<file path="config.mk">
export PLATFORM = ihp-sg13g2
export DESIGN_NAME = reflect_stream
export DESIGN_NICKNAME = d
export VERILOG_FILES = /design/src/rtl/reflect_stream_pkg.sv /design/src/rtl/reflect_stream_xform.sv /design/src/rtl/reflect_stream.sv
export SDC_FILE = /design/constraint.sdc
export NUM_CORES = 1
export LEC_CHECK = 0
export BUFFER_PORTS_ARGS = -buffer_cell sg13g2_buf_2
export CELL_PAD_IN_SITES_DETAIL_PLACEMENT = 1
export CELL_PAD_IN_SITES_GLOBAL_PLACEMENT = 1
export CORE_AREA = 18 18 173 176
export CTS_BUF_LIST = sg13g2_buf_8 sg13g2_buf_16
export CTS_CLUSTER_DIAMETER = 150
export DETAILED_ROUTE_END_ITERATION = 6
export DIE_AREA = 0 0 191 194
export PLACE_DENSITY_LB_ADDON = 0.3
export RECOVER_POWER = 100
export SETUP_SLACK_MARGIN = 0.15
export SYNTH_ARGS = -nofsm -noshare
export SYNTH_HDL_FRONTEND = slang
export SYNTH_HIERARCHICAL = 1
export SYNTH_SLANG_ARGS = --single-unit
</file>
<file path="constraint.sdc">
create_clock -name clk -period 6.85 [get_ports clk]
set_input_delay 2.055 -clock clk [delete_from_list [all_inputs] [get_ports clk]]
set_output_delay 2.055 -clock clk [all_outputs]
set_load 0.05 [all_outputs]
</file>
<file path="src/rtl/reflect_stream_pkg.sv">
// ---------------------------------------------------------------------------
// reflect_stream_pkg : mode encodings, width helpers and frame FSM states
// Revision 1.0
// ---------------------------------------------------------------------------
`default_nettype none
`timescale 1ns/1ps

package reflect_stream_pkg;

  typedef enum logic [1:0] {
    MODE_PASS        = 2'b00,
    MODE_BITREV      = 2'b01,
    MODE_BYTE_BITREV = 2'b10,
    MODE_BYTESWAP    = 2'b11
  } mode_e;

  typedef enum logic {
    ST_IDLE     = 1'b0,
    ST_IN_FRAME = 1'b1
  } frame_state_e;

  function automatic int nb_of(input int data_w);
    return data_w / 8;
  endfunction

  function automatic int nbw_of(input int data_w);
    return $clog2(data_w / 8) + 1;
  endfunction

endpackage

`default_nettype wire

</file>
<file path="src/rtl/reflect_stream_xform.sv">
// ---------------------------------------------------------------------------
// reflect_xform : masks unused byte lanes then applies the selected reflection
// Revision 1.0
// ---------------------------------------------------------------------------
`default_nettype none
`timescale 1ns/1ps

module reflect_xform
  import reflect_stream_pkg::*;
#(
  parameter  int DATA_W = 32,
  localparam int NB     = nb_of(DATA_W),
  localparam int NBW    = nbw_of(DATA_W)
) (
  input  logic [DATA_W-1:0] data_i,
  input  logic [NBW-1:0]    nbytes_i,
  input  mode_e             mode_i,
  output logic [DATA_W-1:0] data_o
);

  logic [DATA_W-1:0] masked;
  logic [DATA_W-1:0] bit_rev;
  logic [DATA_W-1:0] byte_rev;
  logic [DATA_W-1:0] byte_bitrev;
  int                pad_bits;

  always_comb begin
    masked      = '0;
    bit_rev     = '0;
    byte_rev    = '0;
    byte_bitrev = '0;
    pad_bits    = (NB - int'(nbytes_i)) * 8;
    data_o      = '0;

    for (int i = 0; i < NB; i++) begin
      if (i < int'(nbytes_i)) masked[i*8 +: 8] = data_i[i*8 +: 8];
    end

    // Whole-word reversals put the valid field at the top; shifting by the
    // unused width right-aligns it and leaves the upper lanes zero.
    for (int b = 0; b < DATA_W; b++) bit_rev[b] = masked[DATA_W-1-b];
    for (int i = 0; i < NB; i++) byte_rev[i*8 +: 8] = masked[(NB-1-i)*8 +: 8];
    for (int i = 0; i < NB; i++) begin
      for (int k = 0; k < 8; k++) byte_bitrev[i*8 + k] = masked[i*8 + 7 - k];
    end

    case (mode_i)
      MODE_PASS:        data_o = masked;
      MODE_BITREV:      data_o = bit_rev >> pad_bits;
      MODE_BYTE_BITREV: data_o = byte_bitrev;
      MODE_BYTESWAP:    data_o = byte_rev >> pad_bits;
      default:          data_o = masked;
    endcase
  end

endmodule

`default_nettype wire

</file>
<file path="src/rtl/reflect_stream.sv">
// ---------------------------------------------------------------------------
// reflect_stream : framed bit/byte reflection stream with skid buffering
// Revision 1.0
// ---------------------------------------------------------------------------
`default_nettype none
`timescale 1ns/1ps

module reflect_stream
  import reflect_stream_pkg::*;
#(
  parameter  int DATA_W = 32,
  parameter  int CNT_W  = 16,
  localparam int NB     = nb_of(DATA_W),
  localparam int NBW    = nbw_of(DATA_W)
) (
  input  logic              clk,
  input  logic              rst,
  input  logic [1:0]        mode_i,
  input  logic              s_valid,
  output logic              s_ready,
  input  logic [DATA_W-1:0] s_data,
  input  logic [NBW-1:0]    s_nbytes,
  input  logic              s_last,
  output logic              m_valid,
  input  logic              m_ready,
  output logic [DATA_W-1:0] m_data,
  output logic [NBW-1:0]    m_nbytes,
  output logic              m_last,
  output logic              frame_active,
  output logic [CNT_W-1:0]  frame_len,
  output logic              mode_err,
  input  logic              err_clr
);

  logic              m_valid_q, m_valid_d;
  logic [DATA_W-1:0] m_data_q, m_data_d;
  logic [NBW-1:0]    m_nbytes_q, m_nbytes_d;
  logic              m_last_q, m_last_d;

  logic              skid_valid_q, skid_valid_d;
  logic [DATA_W-1:0] skid_data_q, skid_data_d;
  logic [NBW-1:0]    skid_nbytes_q, skid_nbytes_d;
  logic              skid_last_q, skid_last_d;

  frame_state_e      state_q, state_d;
  logic [CNT_W-1:0]  cnt_q, cnt_d;
  mode_e             mode_lat_q, mode_lat_d;
  logic [CNT_W-1:0]  frame_len_q, frame_len_d;
  logic              mode_err_q, mode_err_d;

  logic              accept;
  mode_e             mode_in;
  mode_e             eff_mode;
  logic [NBW-1:0]    nbytes_norm;
  logic [DATA_W-1:0] xf_data;

  assign s_ready      = ~skid_valid_q;
  assign accept       = s_valid & s_ready;
  assign mode_in      = mode_e'(mode_i);
  assign eff_mode     = (state_q == ST_IN_FRAME) ? mode_lat_q : mode_in;

  assign m_valid      = m_valid_q;
  assign m_data       = m_data_q;
  assign m_nbytes     = m_nbytes_q;
  assign m_last       = m_last_q;
  assign frame_active = (state_q == ST_IN_FRAME);
  assign frame_len    = frame_len_q;
  assign mode_err     = mode_err_q;

  // Only the closing beat of a frame may be partial.
  always_comb begin
    nbytes_norm = s_nbytes;
    if (!s_last || (s_nbytes == '0) || (s_nbytes > NBW'(NB))) nbytes_norm = NBW'(NB);
  end

  reflect_xform #(
    .DATA_W   (DATA_W)
  ) u_xform (
    .data_i   (s_data),
    .nbytes_i (nbytes_norm),
    .mode_i   (eff_mode),
    .data_o   (xf_data)
  );

  always_comb begin
    m_valid_d     = m_valid_q;
    m_data_d      = m_data_q;
    m_nbytes_d    = m_nbytes_q;
    m_last_d      = m_last_q;
    skid_valid_d  = skid_valid_q;
    skid_data_d   = skid_data_q;
    skid_nbytes_d = skid_nbytes_q;
    skid_last_d   = skid_last_q;

    if (!m_valid_q || m_ready) begin
      if (skid_valid_q) begin
        m_valid_d    = 1'b1;
        m_data_d     = skid_data_q;
        m_nbytes_d   = skid_nbytes_q;
        m_last_d     = skid_last_q;
        skid_valid_d = 1'b0;
      end else if (accept) begin
        m_valid_d    = 1'b1;
        m_data_d     = xf_data;
        m_nbytes_d   = nbytes_norm;
        m_last_d     = s_last;
      end else begin
        m_valid_d    = 1'b0;
      end
    end else if (accept) begin
      // Output is stalled: park the beat so s_ready never waits on m_ready.
      skid_valid_d  = 1'b1;
      skid_data_d   = xf_data;
      skid_nbytes_d = nbytes_norm;
      skid_last_d   = s_last;
    end
  end

  always_comb begin
    state_d     = state_q;
    cnt_d       = cnt_q;
    mode_lat_d  = mode_lat_q;
    frame_len_d = frame_len_q;
    mode_err_d  = mode_err_q;

    if (err_clr) mode_err_d = 1'b0;

    if (accept) begin
      case (state_q)
        ST_IDLE: begin
          mode_lat_d = mode_in;
          cnt_d      = CNT_W'(1);
          if (s_last) frame_len_d = CNT_W'(1);
          else        state_d     = ST_IN_FRAME;
        end
        ST_IN_FRAME: begin
          cnt_d = (&cnt_q) ? cnt_q : cnt_q + CNT_W'(1);
          if (mode_in != mode_lat_q) mode_err_d = 1'b1;
          if (s_last) begin
            frame_len_d = cnt_d;
            state_d     = ST_IDLE;
          end
        end
        default: state_d = ST_IDLE;
      endcase
    end
  end

  always_ff @(posedge clk or posedge rst) begin
    if (rst) begin
      m_valid_q     <= 1'b0;
      m_data_q      <= '0;
      m_nbytes_q    <= '0;
      m_last_q      <= 1'b0;
      skid_valid_q  <= 1'b0;
      skid_data_q   <= '0;
      skid_nbytes_q <= '0;
      skid_last_q   <= 1'b0;
      state_q       <= ST_IDLE;
      cnt_q         <= '0;
      mode_lat_q    <= MODE_PASS;
      frame_len_q   <= '0;
      mode_err_q    <= 1'b0;
    end else begin
      m_valid_q     <= m_valid_d;
      m_data_q      <= m_data_d;
      m_nbytes_q    <= m_nbytes_d;
      m_last_q      <= m_last_d;
      skid_valid_q  <= skid_valid_d;
      skid_data_q   <= skid_data_d;
      skid_nbytes_q <= skid_nbytes_d;
      skid_last_q   <= skid_last_d;
      state_q       <= state_d;
      cnt_q         <= cnt_d;
      mode_lat_q    <= mode_lat_d;
      frame_len_q   <= frame_len_d;
      mode_err_q    <= mode_err_d;
    end
  end

endmodule

`default_nettype wire

</file>
* Word level (Yosys, flattened, before mapping)
Cells that the tools add are included.
** Storage, ports and cells
- Register bits :: 110
- Bits in latches :: 0
- RAM bits :: 0
- Bits in read-only memories :: 0
- Input port bits :: 43
- Output and inout bits :: 56
- Word-level logic and storage cells :: 72
- Memories kept :: 0
** Cells by class
- Add/subtract/negate cells :: 2
- $mul :: 0
- Div/mod/pow operators :: 0
- $lt $le $gt $ge :: 5
- Equal/unequal tests :: 6
- Shift operators :: 2
- Muxes and demuxes :: 27
- Bitwise operators :: 4
- Reduce and logical (&&, ||, !) cells :: 13
** Operator list (count)
- one-hot mux 32 bit (4 select lines) :: 1
- two-way mux 32 bit :: 2
- one-hot mux 16 bit (2 select lines) :: 2
- right shift 32 x 32 -> 32 bit :: 2
- two-way mux 16 bit :: 3
- two-way mux 8 bit :: 4
- adder 16 x 1 -> 16 bit, second input constant :: 1
- AND reduction 16 bit :: 1
- two-way mux 1 bit :: 11
- two-way mux 3 bit :: 3
- less-than comparator 1 x 3 -> 1 bit, first input constant :: 2
- less-than comparator 2 x 3 -> 1 bit, first input constant :: 2
- equality test 2 bit, second input constant :: 2
- != test 2 bit, second input constant :: 2
- AND reduction 2 bit :: 2
- nonzero test 2 bit :: 2
- subtractor 3 x 3 -> 4 bit, first input constant :: 1
- greater-than comparator 3 bit, second input constant :: 1
- zero test 3 bit :: 1
- logical OR 1 bit :: 3
- NOT 1 bit :: 3
- AND reduction 3 bit :: 1
- equality test 2 x 1 -> 1 bit, second input constant :: 1
- zero test 1 bit :: 2
- 4 further kinds :: 4

* Depth between registers and ports, before layout
Gate-level depths: netlist of the first run.
- Depth after elaboration :: 10
- Depth in mapped cells :: 10
- Gate-level depth less buffers :: 8

* Hierarchy
Netlist of the first run, hierarchy kept.
** By module, submodules not included
- reflect_stream :: times used 1, cells each 503, area an instance 9503.6 um^2, sequential area each 5388.8 um^2
- reflect_xform :: times used 1, cells each 210, area an instance 2585.8 um^2, sequential area each 0.0 um^2

* Least setup slack after synthesis of the first run
OpenSTA, ideal clock, no wires.
- Kind :: input -> register
- Start point :: input port s_nbytes[2]
- End point :: register m_data_q[30] (netlist: m_data[30])
- Library setup time :: 124 ps
- Arrival time :: 3116 ps
- Required time :: 6726 ps
- Slack :: 3611 ps
- Stages :: 10
- Buffers on the path :: 2
- Cell sequence :: nand3b_1 -> and2_1 -> buf_16 -> inv_8 -> nor4_2 -> buf_8 -> nand2_1 -> o21ai_1 -> a21oi_1 -> a21oi_1
** Between the ends
- Longest elaborated chain between the ends :: 10
- Elaborated cells on any way between the ends :: 19
- Those cells by class :: 1 x add/sub; 5 x order compare; 2 x shift; 8 x mux; 3 x reduce/logical
** Ends and longest elaborated chain
- start: declaration :: RTL line reflect_stream.sv:22 : input logic [NBW-1:0] s_nbytes,
- parallel branches: the longest is 3 deep, another holds greater-than comparator 3 bit
- two-way mux 3 bit (*) :: RTL line reflect_stream.sv:73 : if (!s_last || (s_nbytes == '0) || (s_nbytes > NBW'(NB))) nbytes_norm = NBW'(NB);
- via nbytes_norm[2] :: RTL line reflect_stream.sv:54 : logic [NBW-1:0] nbytes_norm;
- less-than comparator 2 x 3 -> 1 bit / less-than comparator 1 x 3 -> 1 bit (equally long branches) :: RTL line reflect_stream_xform.sv:36 : if (i < int'(nbytes_i)) masked[i*8 +: 8] = data_i[i*8 +: 8];
- two-way mux 8 bit :: RTL line reflect_stream_xform.sv:36
- right shift 32 x 32 -> 32 bit, on equally long branches :: RTL line reflect_stream_xform.sv:51, reflect_stream_xform.sv:49
- one-hot mux 32 bit (4 select lines) (*) :: RTL line reflect_stream_xform.sv:47 : case (mode_i)
- via xf_data[30] :: RTL line reflect_stream.sv:55 : logic [DATA_W-1:0] xf_data;
- two-way mux 32 bit (*) :: RTL line reflect_stream.sv:102 : end else if (accept) begin
- two-way mux 32 bit (*) :: RTL line reflect_stream.sv:96 : if (skid_valid_q) begin
- end signal: assignment :: RTL line reflect_stream.sv:166 : m_data_q <= m_data_d;
- end: declaration :: RTL line reflect_stream.sv:36 : logic [DATA_W-1:0] m_data_q, m_data_d;
Mark *: on every way through the listed nets, which the timed path passes. The select of a mux whose other input is x is not followed.
A chain may end at the register's enable or synchronous reset.

* Final worst setup path of the first run
- Start point :: input port s_last
- End point :: register m_data_q[20] (netlist: m_data[20])
** Between the ends
- Longest elaborated chain between the ends :: 10
- Elaborated cells on any way between the ends :: 18
- Those cells by class :: 1 x add/sub; 4 x order compare; 2 x shift; 8 x mux; 3 x reduce/logical
** Ends and longest elaborated chain
- start: declaration :: RTL line reflect_stream.sv:23 : input logic s_last,
- zero test 1 bit (*) :: RTL line reflect_stream.sv:73
- logical OR 1 bit (*) (2 in series) :: RTL line reflect_stream.sv:73
- two-way mux 3 bit (*) :: RTL line reflect_stream.sv:73
- via nbytes_norm[2] :: RTL line reflect_stream.sv:54
- less-than comparator 2 x 3 -> 1 bit / less-than comparator 1 x 3 -> 1 bit (equally long branches) :: RTL line reflect_stream_xform.sv:36
- two-way mux 8 bit :: RTL line reflect_stream_xform.sv:36
- right shift 32 x 32 -> 32 bit, on equally long branches :: RTL line reflect_stream_xform.sv:51, reflect_stream_xform.sv:49
- one-hot mux 32 bit (4 select lines) (*) :: RTL line reflect_stream_xform.sv:47
- via xf_data[20] :: RTL line reflect_stream.sv:55
- two-way mux 32 bit (*) :: RTL line reflect_stream.sv:102
- two-way mux 32 bit (*) :: RTL line reflect_stream.sv:96
The timed path passes the listed nets; every way through them passes the cells marked *. The select of a mux whose other input is x is not followed.

==> results of run 1 <==
-- power groups by stage --
stage	registers, mW	logic [mW]	clock network (mW)
finish	1.19	0.658	0.536
global route	1.21	0.712	0.569
CTS	1.20	0.679	0.544
detailed placement	1.20	0.674	0
global placement	1.19	0.654	0
floorplan	1.31	0.401	0
-- kinds of logic (layout without fill, tap and decap cells) --
logic type             after synthesis  count (layout)  synth area share (%)
AND/OR/NAND/NOR                    253             253                  18.9
XOR/XNOR                             6               6                 0.720
AO/OA/AOI/OAI                      183             183                  14.9
flip-flops                         110             110                  44.6
buffers and inverters               72             209                  7.55
multiplexers                        89              89                  13.4
-- per-stage QoR --
| step | total power [mW] | area (um^2) | setup WS (ps) | util [%] | hold slack [ps] |
|---|---|---|---|---|---|
| after global routing | 2.49 | 13400 | 2860 | 55.8 | 308 |
| after floorplan | 1.72 | 12100 | 2700 | - | 263 |
| after detailed placement | 1.88 | 12700 | 2970 | 53.1 | 282 |
| after global placement | 1.85 | 12700 | 3060 | 53.1 | 274 |
| after CTS | 2.42 | 13500 | 3300 | 56.3 | 292 |
| final | 2.39 | 13400 | 2970 | 55.8 | 290 |
-- layer usage --
layer	GRT usage (%)	routed length (um)	up-vias	share of wire (%)
Metal1	-	-	2911	-
Metal2	28.4	15900	2862	56
Metal3	14.8	11400	159	40
Metal4	0.0491	964	2	3.4
Metal5	0	23	-	0.081
-- sequential cells by signal, summed over array words and instances, names as in the netlist, 2 cells and up --
name,count
mode_lat_q,2
m_data,32
m_nbytes,3
skid_nbytes_q,3
cnt_q,16
frame_len,16
skid_data_q,32
-- area by class of cell --
class | instances | area [um^2]
clock buffer | 17 | 749
timing repair buffer | 172 | 1320
fill | 1587 | 10600
clock inverter | 2 | 10.9
sequential | 110 | 5390
inverter | 18 | 118
multi-input combinational | 531 | 5770
-- worst max path at each step --
| stage | end | from | depth (start not counted) | slack (ps) |
|---|---|---|---|---|
| 2_1_floorplan | cnt_q[0]$_DFFE_PP0P_ | rst | 1 | 2700 |
| 3_3_place_gp | m_data[0]$_DFFE_PP0P_ | mode_i[1] | 11 | 3060 |
| 3_5_place_dp | m_data[0]$_DFFE_PP0P_ | mode_i[1] | 11 | 2970 |
| 4_1_cts | m_data[8]$_DFFE_PP0P_ | mode_i[1] | 12 | 3300 |
| 5_1_grt | m_data[24]$_DFFE_PP0P_ | s_last | 12 | 2860 |
| 6_report | m_data[20]$_DFFE_PP0P_ | s_last | 10 | 2970 |
-- layout by cell type (no fill, tap or decap), drive strengths merged, types with 3 or more instances in the layout --
cell type,netlist,routed
a22oi,46,46
dfrbpq,110,110
nand3,34,34
nor2,48,48
nand4,12,12
xor2,4,4
o21ai,28,28
a21oi,100,100
and4,4,4
buf,54,189
inv,18,20
nor2b,3,3
nand2b,11,11
a221oi,8,8
nand2,59,59
and2,46,46
nand3b,7,7
or2,10,10
nor3,12,12
mux2,89,89
nor4,5,5
-- worst max-delay path, cell delays in order --
cell and delay (ps):
buf_1 120, nand3b_1 120, and2_1 160, buf_1 270, a21oi_1 160, nor3_1 570, a22oi_1 220, o21ai_1 130
a21oi_1 160, a21oi_1 100
==> key figures, run 1 <==
Status
  – Status: finished, violations left
  – Failing checks: max-fanout violations

Clock tree
  – Post-CTS setup repair buffer count: 0
  – Cts repair resizes: 0
  – CTS tree: built
  – # H-tree levels: 4
  – Skew-Pair Late Insertion Delay: 310 ps
  – Clk buf depth: 2
  – Worst-path clk slew: 30 ps
  – Total number of clock tree sinks: 110
  – Hold_buf cts: 0
  – Clk root buf: buf_8
  – TritonCTS Buffers: 17

STA
  – Fin. Hold Viols: 0
  – Final period util: 56.6%
  – Min cycle time layout: 3880 ps
  – Max-fanout violation count: 1
  – Worst Skew: 8.35 ps
  – RSZ-0062 raised after global routing: false
  – Setup TNS: 0 ps
  – # setup viols final: 0
  – Worst slew pin tran: 692 ps
  – Fmax: 258 MHz
  – Fin. max-slew vios: 0
  – Slew HR: 72.4%

Die
  – Initial Util: 50.5%
  – Die width: 191 um
  – Die height: 194 um
  – Die area: 0.0371 mm^2
  – Num rows: 41
  – Core region area: 0.0240 mm^2
  – # Taps: 0
  – I/O pin total: 99

Worst setup path
  – Startpoint Class: input pin
  – Reg-to-Reg Start: frame_active$_DFFE_PP0P_
  – Critical path class: input pin to flip-flop
  – Worst path arrival time: 4060 ps
  – CP Capture Type: flip-flop
  – Crit-path max FO: 8
  – Register-to-register setup slack: 4840 ps
  – FF-to-FF End: m_data[0]$_DFFE_PP0P_
  – Required @ worst endpoint: 7030 ps
  – FF-to-FF path depth: 10

Yosys
  – Synth Instances: 713
  – Main synth FF type: dfrbpq_1
  – Yosys reg bits: 110
  – Avg Cell Area, Syn: 17.0 um^2
  – Top-count cell post-synth: dfrbpq_1
  – Post-synthesis sequential area ratio: 44.6%
  – Top post-synthesis cells by area: dfrbpq_1, mux2_1, a21oi_1
  – Leading area contributor after synthesis: dfrbpq_1
  – Cell Area, Synth: 0.0121 mm^2
  – Count of cell types in the netlist: 36
  – Net Count, Synth: 756
  – Most frequent cells after synthesis: dfrbpq_1, a21oi_1, mux2_1
  – Ys Warns: 4
  – Yosys top cell area share: 44.6%

Job
  – Max-cap check violation count: 0

Pwr
  – Leak: 660 nW
  – Clock power share: 22.4%
  – Combinational share of power: 27.5%
  – Reg power frac: 50.0%
  – Sw Ratio: 28.0%
  – Switching Power: 669 uW
  – Peak supply drop: 2.67 mV
  – P_int: 1.72 mW
  – Pwr Density: 179 mW/mm^2

Place
  – Hpwl dp: 22600 um
  – IO buf count: 98
  – Routability cong.: 0.485
  – Placed insts: 831

Drt
  – Vias per cell: 6.98
  – 1st-iter DRT viols: 376
  – Vias: 5934
  – Per-cell routed wire length: 33.3 um
  – Pre-antenna DRT Iters: 5
  – Antenna viol nets, final: 0
  – Drt total wl: 28300 um
  – Remaining DRCs: 0

Layout
  – Synthesis-to-finish area growth: 10.5%
  – Share of layout cells above drive strength 1: 8.71%
  – Non-filler cells, final: 850
  – Final #Nets: 893
  – Ant. Diodes: 0

Hold path
  – Hold_sp: mode_err$_DFF_PP0_
  – Hold Crit Depth: 2
  – HP Class: flip-flop to flip-flop
  – Hold Crit Endpoint: mode_err$_DFF_PP0_

Global route
  – Vias in the first global route: 6114
  – Global-route wire length before repair: 43800 um
  – Largest net degree at the start of global routing: 17
  – Number of antenna violations at the first check in global routing: 0
  – GRT Total Usage: 10.4%
  – Gr ovfl total: 0
Power figures use the tool's default switching activity.
==> run 2, diff against run 1 <==
--- a/config.mk
+++ b/config.mk
@@ -5,14 +5,15 @@
 export SDC_FILE = /design/constraint.sdc
 export NUM_CORES = 1
 export LEC_CHECK = 0
+export ABC_AREA = 1
 export BUFFER_PORTS_ARGS = -buffer_cell sg13g2_buf_2
 export CELL_PAD_IN_SITES_DETAIL_PLACEMENT = 1
 export CELL_PAD_IN_SITES_GLOBAL_PLACEMENT = 1
-export CORE_AREA = 18 18 173 176
+export CORE_AREA = 18 18 195 198
 export CTS_BUF_LIST = sg13g2_buf_8 sg13g2_buf_16
 export CTS_CLUSTER_DIAMETER = 150
 export DETAILED_ROUTE_END_ITERATION = 6
-export DIE_AREA = 0 0 191 194
+export DIE_AREA = 0 0 213 216
 export PLACE_DENSITY_LB_ADDON = 0.3
 export RECOVER_POWER = 100
 export SETUP_SLACK_MARGIN = 0.15
==> constraint.sdc (replaced) <==
create_clock -name clk -period 3.3 [get_ports clk]
set_input_delay 0.99 -clock clk [delete_from_list [all_inputs] [get_ports clk]]
set_output_delay 0.99 -clock clk [all_outputs]
set_load 0.05 [all_outputs]
==> run 2 against run 1 <==
The run still ends with max-fanout violations unresolved; synthesized cell count is 30% higher; count of clock-buffer cells in the layout stayed put; setup slack worse by 2500 ps; critical path depth is 7 higher; register-to-register slack worse by 4200 ps; total power is 110% higher; cell count is 27% higher; sequential cell count stayed put; synthesized area is 4.8% higher; clock power is 110% higher; critical path type unchanged; highest routed layer unchanged.
==> key figures, run 2 <==
STA
  – # setup viols final: 0
  – Final period util: 85.2%
  – Fin. Hold Viols: 0
  – RSZ-0062 raised after global routing: false
  – WHS: 289 ps
  – Min cycle time layout: 2810 ps
  – Worst slew pin tran: 454 ps
  – Worst Skew: 7.09 ps
  – Fmax: 356 MHz
  – Fin. max-slew vios: 0
  – Setup TNS: 0 ps
  – Slew HR: 81.9%
  – Max-fanout violation count: 1

Layout
  – Most common cell after layout, fill and taps aside: nand2_1
  – Share of layout cells above drive strength 1: 8.88%
  – Multi-input gate area: 0.00605 mm^2
  – Register area: 0.00539 mm^2
  – Most frequent cells in the layout: nand2_1, buf_1, dfrbpq_1
  – Final #Nets: 1124
  – Ant. Diodes: 0
  – Synthesis-to-finish area growth: 11.5%
  – Finished Cell Area: 0.0141 mm^2
  – Number of fillers in the final layout: 2281

Status
  – Failing checks: max-fanout violations
  – Status: finished, violations left

Drt
  – DRT Metal2 WL: 15600 um
  – Antenna viol nets, final: 0
  – Vias per cell: 5.91
  – Pre-antenna DRT Iters: 4
  – Per-cell routed wire length: 26.9 um
  – Top sig layer: Metal5
  – DR WL Metal4: 715 um
  – DR WL Metal3: 12800 um
  – Remaining DRCs: 0
  – 1st-iter DRT viols: 279
  – Vias: 6391
  – Drt total wl: 29100 um

Die
  – Initial Util: 40.4%
  – Die width: 213 um
  – Num rows: 47
  – I/O pin total: 99
  – Core region area: 0.0314 mm^2
  – # Taps: 0
  – Die area: 0.0460 mm^2
  – Die height: 216 um

Pwr
  – Reg power frac: 49.4%
  – Combinational share of power: 28.3%
  – Pwr Density: 353 mW/mm^2
  – Switching Power: 1.49 mW
  – Peak supply drop: 6.97 mV
  – P_int: 3.49 mW
  – Leak: 1050 nW
  – Sw Ratio: 29.9%
  – Clock power share: 22.3%

Yosys
  – Leading area contributor after synthesis: dfrbpq_1
  – Count of cell types in the netlist: 27
  – Most frequent cells after synthesis: nand2_1, dfrbpq_1, nand3_1
  – Avg Cell Area, Syn: 13.7 um^2
  – Post-synthesis sequential area ratio: 42.5%
  – Synth Instances: 927
  – Top-count cell post-synth: nand2_1
  – Cell Area, Synth: 0.0127 mm^2
  – Yosys reg bits: 110
  – Yosys top cell area share: 42.5%
  – Ys Warns: 4
  – Main synth FF type: dfrbpq_1
  – Net Count, Synth: 970
  – Top post-synthesis cells by area: dfrbpq_1, nand2_1, nand3_1

Global route
  – Global-route wire length before repair: 45700 um
  – Number of antenna violations at the first check in global routing: 0
  – Largest net degree at the start of global routing: 17
  – Gr ovfl total: 0
  – GRT Total Usage: 8.50%
  – Vias in the first global route: 6741

Place
  – Placed inst area: 0.0136 mm^2
  – Hpwl dp: 23900 um
  – Routability cong.: 0.509
  – IO buf count: 98

Job
  – Max-cap check violation count: 0

Clock tree
  – # H-tree levels: 4
  – Skew-Pair Late Insertion Delay: 300 ps
  – Post-CTS setup repair buffer count: 0
  – CTS tree: built
  – Cts repair resizes: 0
  – Clk buf depth: 2
  – Total number of clock tree sinks: 110
  – TritonCTS Buffers: 17
  – Worst-path clk slew: 30 ps
  – Clk root buf: buf_8
  – Hold_buf cts: 0

Worst setup path
  – Startpoint Class: input pin
  – Critical path, cell by cell: buf_1, nor2_1, a21oi_1, nand2_1, inv_1, buf_1, nand3_1, nand2_1, nand2_2, nand2_1, nand3_1, nand2_1, nand2_1, nand2_1, inv_1, o21ai_1, mux2_1
  – Most frequent CP cell: nand2_1
  – Required @ worst endpoint: 3480 ps
  – Critical path's slowest cell: nand2_1
  – CP Capture Type: flip-flop
  – Worst path arrival time: 2990 ps
  – Crit-path max FO: 8
  – Crit-path max cell delay: 320 ps
  – Critical path class: input pin to flip-flop

Hold path
  – HP Class: flip-flop to flip-flop
==> run 2: kinds of logic (layout without fill, tap and decap cells) <==
group           count (synthesis)  count (layout)  synth area share, %
compound gates                124             124                 9.19
xor+xnor                       13              13                 1.49
buf+inv                       139             293                 8.86
flops                         110             110                 42.5
mux                            34              34                 4.87
simple gates                  507             507                 33.1
==> run 2: cell type report <==
| type | count | area share [%] |
|---|---|---|
| timing repair buffer | 191 | 10.4 |
| clock inverter | 2 | 0.0771 |
| inverter | 83 | 3.25 |
| multi-input combinational | 678 | 42.8 |
| sequential | 110 | 38.2 |
| clock buffer | 17 | 5.31 |
==> run 2: worst paths after layout <==
| check | start | endpoint | slack (ps) | cells past startpoint |
|---|---|---|---|---|
| setup / recovery | mode_i[0] | m_data[3]$_DFFE_PP0P_ | 490 | 17 |
| max in group asynchronous | rst | frame_active$_DFFE_PP0P_ | 1490 | 5 |
| hold / removal | frame_len[6]$_DFFE_PP0P_ | frame_len[6]$_DFFE_PP0P_ | 290 | 2 |
| setup reg to reg | cnt_q[1]$_DFFE_PP0P_ | cnt_q[6]$_DFFE_PP0P_ | 610 | 11 |
| min in group asynchronous | rst | m_data[26]$_DFFE_PP0P_ | 1220 | 3 |
| hold reg to reg | frame_len[6]$_DFFE_PP0P_ | frame_len[6]$_DFFE_PP0P_ | 290 | 2 |
==> run 2: worst max-delay path: cells and delay by family <==
kind                   cells  cell delay [ps]
and+or+nand+nor           10              970
muxes                      1              120
AOI/OAI and AO/OA          2              350
buffers and inverters      4              570
==> run 2: stage by stage <==
| stage | cells | total power [mW] | util [%] | setup WS [ps] |
|---|---|---|---|---|
| 2_1_floorplan | 927 | 3.52 | - | 214 |
| 3_3_place_gp | 1062 | 3.94 | 43.3 | 429 |
| 3_5_place_dp | 1062 | 3.97 | 43.3 | 359 |
| 4_1_cts | 1081 | 5.10 | 45.7 | 671 |
| 5_1_grt | 1081 | 5.24 | 45.0 | 223 |
| 6_report | 1081 | 4.98 | 45.0 | 489 |
==> run 2: power by group through the flow <==
| stage | logic [mW] | registers, mW | clock network [mW] |
|---|---|---|---|
| CTS | 1.49 | 2.47 | 1.13 |
| global route | 1.56 | 2.50 | 1.18 |
| finish | 1.41 | 2.46 | 1.11 |
| detailed placement | 1.49 | 2.48 | 0 |
| floorplan | 0.728 | 2.79 | 0 |
| global placement | 1.46 | 2.48 | 0 |
==> run 2: per-layer routing <==
layer | up-vias | track usage, %
Metal5 | - | 0
Metal4 | 4 | 0.197
Metal3 | 87 | 13.4
Metal2 | 2924 | 21.1
Metal1 | 3376 | -
==> run 3, diff against run 2 <==
--- a/config.mk
+++ b/config.mk
@@ -10,11 +10,10 @@
 export CELL_PAD_IN_SITES_DETAIL_PLACEMENT = 1
 export CELL_PAD_IN_SITES_GLOBAL_PLACEMENT = 1
 export CORE_AREA = 18 18 195 198
-export CTS_BUF_LIST = sg13g2_buf_8 sg13g2_buf_16
 export CTS_CLUSTER_DIAMETER = 150
 export DETAILED_ROUTE_END_ITERATION = 6
 export DIE_AREA = 0 0 213 216
-export PLACE_DENSITY_LB_ADDON = 0.3
+export PLACE_DENSITY = 0.76
 export RECOVER_POWER = 100
 export SETUP_SLACK_MARGIN = 0.15
 export SYNTH_ARGS = -nofsm -noshare
==> run 3 against run 2 <==
The run still ends with max-fanout violations unresolved; worst hold slack lost 0.56 ps; critical path depth is the same; sequential power is essentially flat; cell count grew 0.37%; cell area shrank 0.17%; non-clock buffer count grew 4; clock skew shrank 2.7 ps; clock power is essentially flat; via count shrank 1.0%; combinational power is essentially flat; critical path type unchanged; critical endpoint is now m_data[7]$_DFFE_PP0P_.
==> key figures, run 3 (synthesis gave the netlist of run 2 again) <==
STA
  – Final period util: 86.6%
  – Fmax: 350 MHz
  – Worst Skew: 4.38 ps
  – Worst slew pin tran: 600 ps
  – # setup viols final: 0
  – Fin. max-slew vios: 0
  – RSZ-0062 raised after global routing: false
  – Min cycle time layout: 2860 ps
  – Setup TNS: 0 ps
  – Fin. Hold Viols: 0
  – Max-fanout violation count: 1
  – Slew HR: 76.1%

Worst setup path
  – CP Capture Type: flip-flop
  – Required @ worst endpoint: 3480 ps
  – Critical path class: input pin to flip-flop
  – Crit-path max cell delay: 490 ps
  – Crit-path max FO: 8
  – Critical path, cell by cell: buf_1, nand3_1, inv_1, nor2_1, a21oi_1, nor2b_2, nor2_1, nor2_1, nand2_1, nor2_1, nor2b_1, nand2_1, nand2_1, nand2_1, inv_1, o21ai_1, mux2_1
  – FF-to-FF path depth: 12
  – FF-to-FF End: cnt_q[2]$_DFFE_PP0P_
  – Reg-to-Reg Start: cnt_q[1]$_DFFE_PP0P_
  – Critical path's slowest cell: a21oi_1
  – Register-to-register setup slack: 720 ps
  – Startpoint Class: input pin
  – Worst path arrival time: 3040 ps

Die
  – # Taps: 0
  – Core region area: 0.0314 mm^2
  – Die width: 213 um
  – Die height: 216 um
  – I/O pin total: 99
  – Die area: 0.0460 mm^2
  – Num rows: 47
  – Initial Util: 40.4%

Layout
  – Synthesis-to-finish area growth: 11.3%
  – Finished Cell Area: 0.0141 mm^2
  – Final #Nets: 1128
  – Final core utilization: 44.9%
  – Most frequent cells in the layout: nand2_1, buf_1, dfrbpq_1
  – Most common cell after layout, fill and taps aside: nand2_1
  – Ant. Diodes: 0
  – Number of fillers in the final layout: 2315
  – Share of layout cells above drive strength 1: 7.37%

Place
  – Routability cong.: 0.524
  – IO buf count: 98
  – Hpwl dp: 23200 um
  – Placed inst area: 0.0136 mm^2

Global route
  – Gr ovfl total: 0
  – Number of antenna violations at the first check in global routing: 0
  – GRT Total Usage: 8.28%
  – Vias in the first global route: 6789
  – Largest net degree at the start of global routing: 17
  – Global-route wire length before repair: 44500 um

Status
  – Status: finished, violations left
  – Failing checks: max-fanout violations

Hold path
  – HP Class: flip-flop to flip-flop
  – Hold Crit Depth: 2
  – Hold Crit Endpoint: frame_len[2]$_DFFE_PP0P_
  – Hold_sp: frame_len[2]$_DFFE_PP0P_

Clock tree
  – Cts repair resizes: 0
  – Clk buf depth: 2
  – Total number of clock tree sinks: 110
  – Hold_buf cts: 0
  – # H-tree levels: 4
  – Worst-path clk slew: 30 ps
  – Skew-Pair Late Insertion Delay: 300 ps
  – Clk root buf: buf_8
  – CTS tree: built
  – TritonCTS Buffers: 17
  – Post-CTS setup repair buffer count: 0

Pwr
  – Leak: 1040 nW
  – Pwr Density: 352 mW/mm^2
  – Peak supply drop: 5.20 mV
  – Power, Total: 4.97 mW

Drt
  – 1st-iter DRT viols: 279
  – DR WL Metal4: 734 um
  – Per-cell routed wire length: 25.9 um
  – DRT Metal2 WL: 15100 um
  – Remaining DRCs: 0
  – Drt total wl: 28100 um
  – Pre-antenna DRT Iters: 4
  – Vias: 6325
  – Antenna viol nets, final: 0
  – DR WL Metal3: 12300 um
  – Vias per cell: 5.83

Job
  – Max-cap check violation count: 0
-- run 3: cell types whose count changed in the layout (fill, tap and decap cells not counted), moves of 2 or more --
| cell | previous run | this run |
|---|---|---|
| buf_1 | 147 | 153 |
| buf_2 | 44 | 41 |
| nand2_1 | 255 | 267 |
| nand2_2 | 18 | 6 |
| nor2_1 | 77 | 79 |
| nor2_2 | 3 | 1 |
-- run 3: critical path, delay by kind of cell --
family	cells	cell delay, ps
buffers and inverters	3	370
AO/OA/AOI/OAI	2	560
multiplexers	1	120
AND/OR/NAND/NOR	11	990
-- run 3: how the worst max path moves through the flow --
| stage | from | endpoint | slack [ps] |
|---|---|---|---|
| finish | s_last | m_data[7]$_DFFE_PP0P_ | 440 |
| global route | s_last | m_data[1]$_DFFE_PP0P_ | 240 |
| CTS | s_last | m_data[1]$_DFFE_PP0P_ | 670 |
| detailed placement | s_last | m_data[1]$_DFFE_PP0P_ | 360 |
| global placement | s_last | m_data[1]$_DFFE_PP0P_ | 400 |
| floorplan | rst | cnt_q[0]$_DFFE_PP0P_ | 210 |
-- run 3: area by class of cell --
cell class | count | area [um^2] | share of cell area [%]
multi-input cells | 678 | 5990 | 42.5
clock inverters | 2 | 10.9 | 0.0772
repair buffers | 195 | 1500 | 10.6
clock buffers | 17 | 749 | 5.31
flip-flops and latches | 110 | 5390 | 38.2
inverters | 83 | 461 | 3.27
-- run 3: per-stage QoR --
step | hold WS (ps) | instances | setup slack [ps]
after floorplan | 271 | 927 | 214
after global placement | 281 | 1066 | 405
final | 288 | 1085 | 441
after global routing | 307 | 1085 | 237
after CTS | 298 | 1085 | 668
after detailed placement | 286 | 1066 | 364
-- run 3: where the power goes --
| group | switching (mW) | total (mW) | internal, mW |
|---|---|---|---|
| combinational | 0.957 | 1.40 | 0.442 |
| sequential | 0.139 | 2.46 | 2.32 |
| clock | 0.376 | 1.10 | 0.727 |
-- run 3: routing by layer --
| metal | up-vias | global-route usage (%) | share of wire, % |
|---|---|---|---|
| Metal2 | 2853 | 20.8 | 54 |
| Metal5 | - | 0 | 0 |
| Metal1 | 3377 | - | - |
| Metal4 | 0 | 0.207 | 2.6 |
| Metal3 | 95 | 12.9 | 44 |
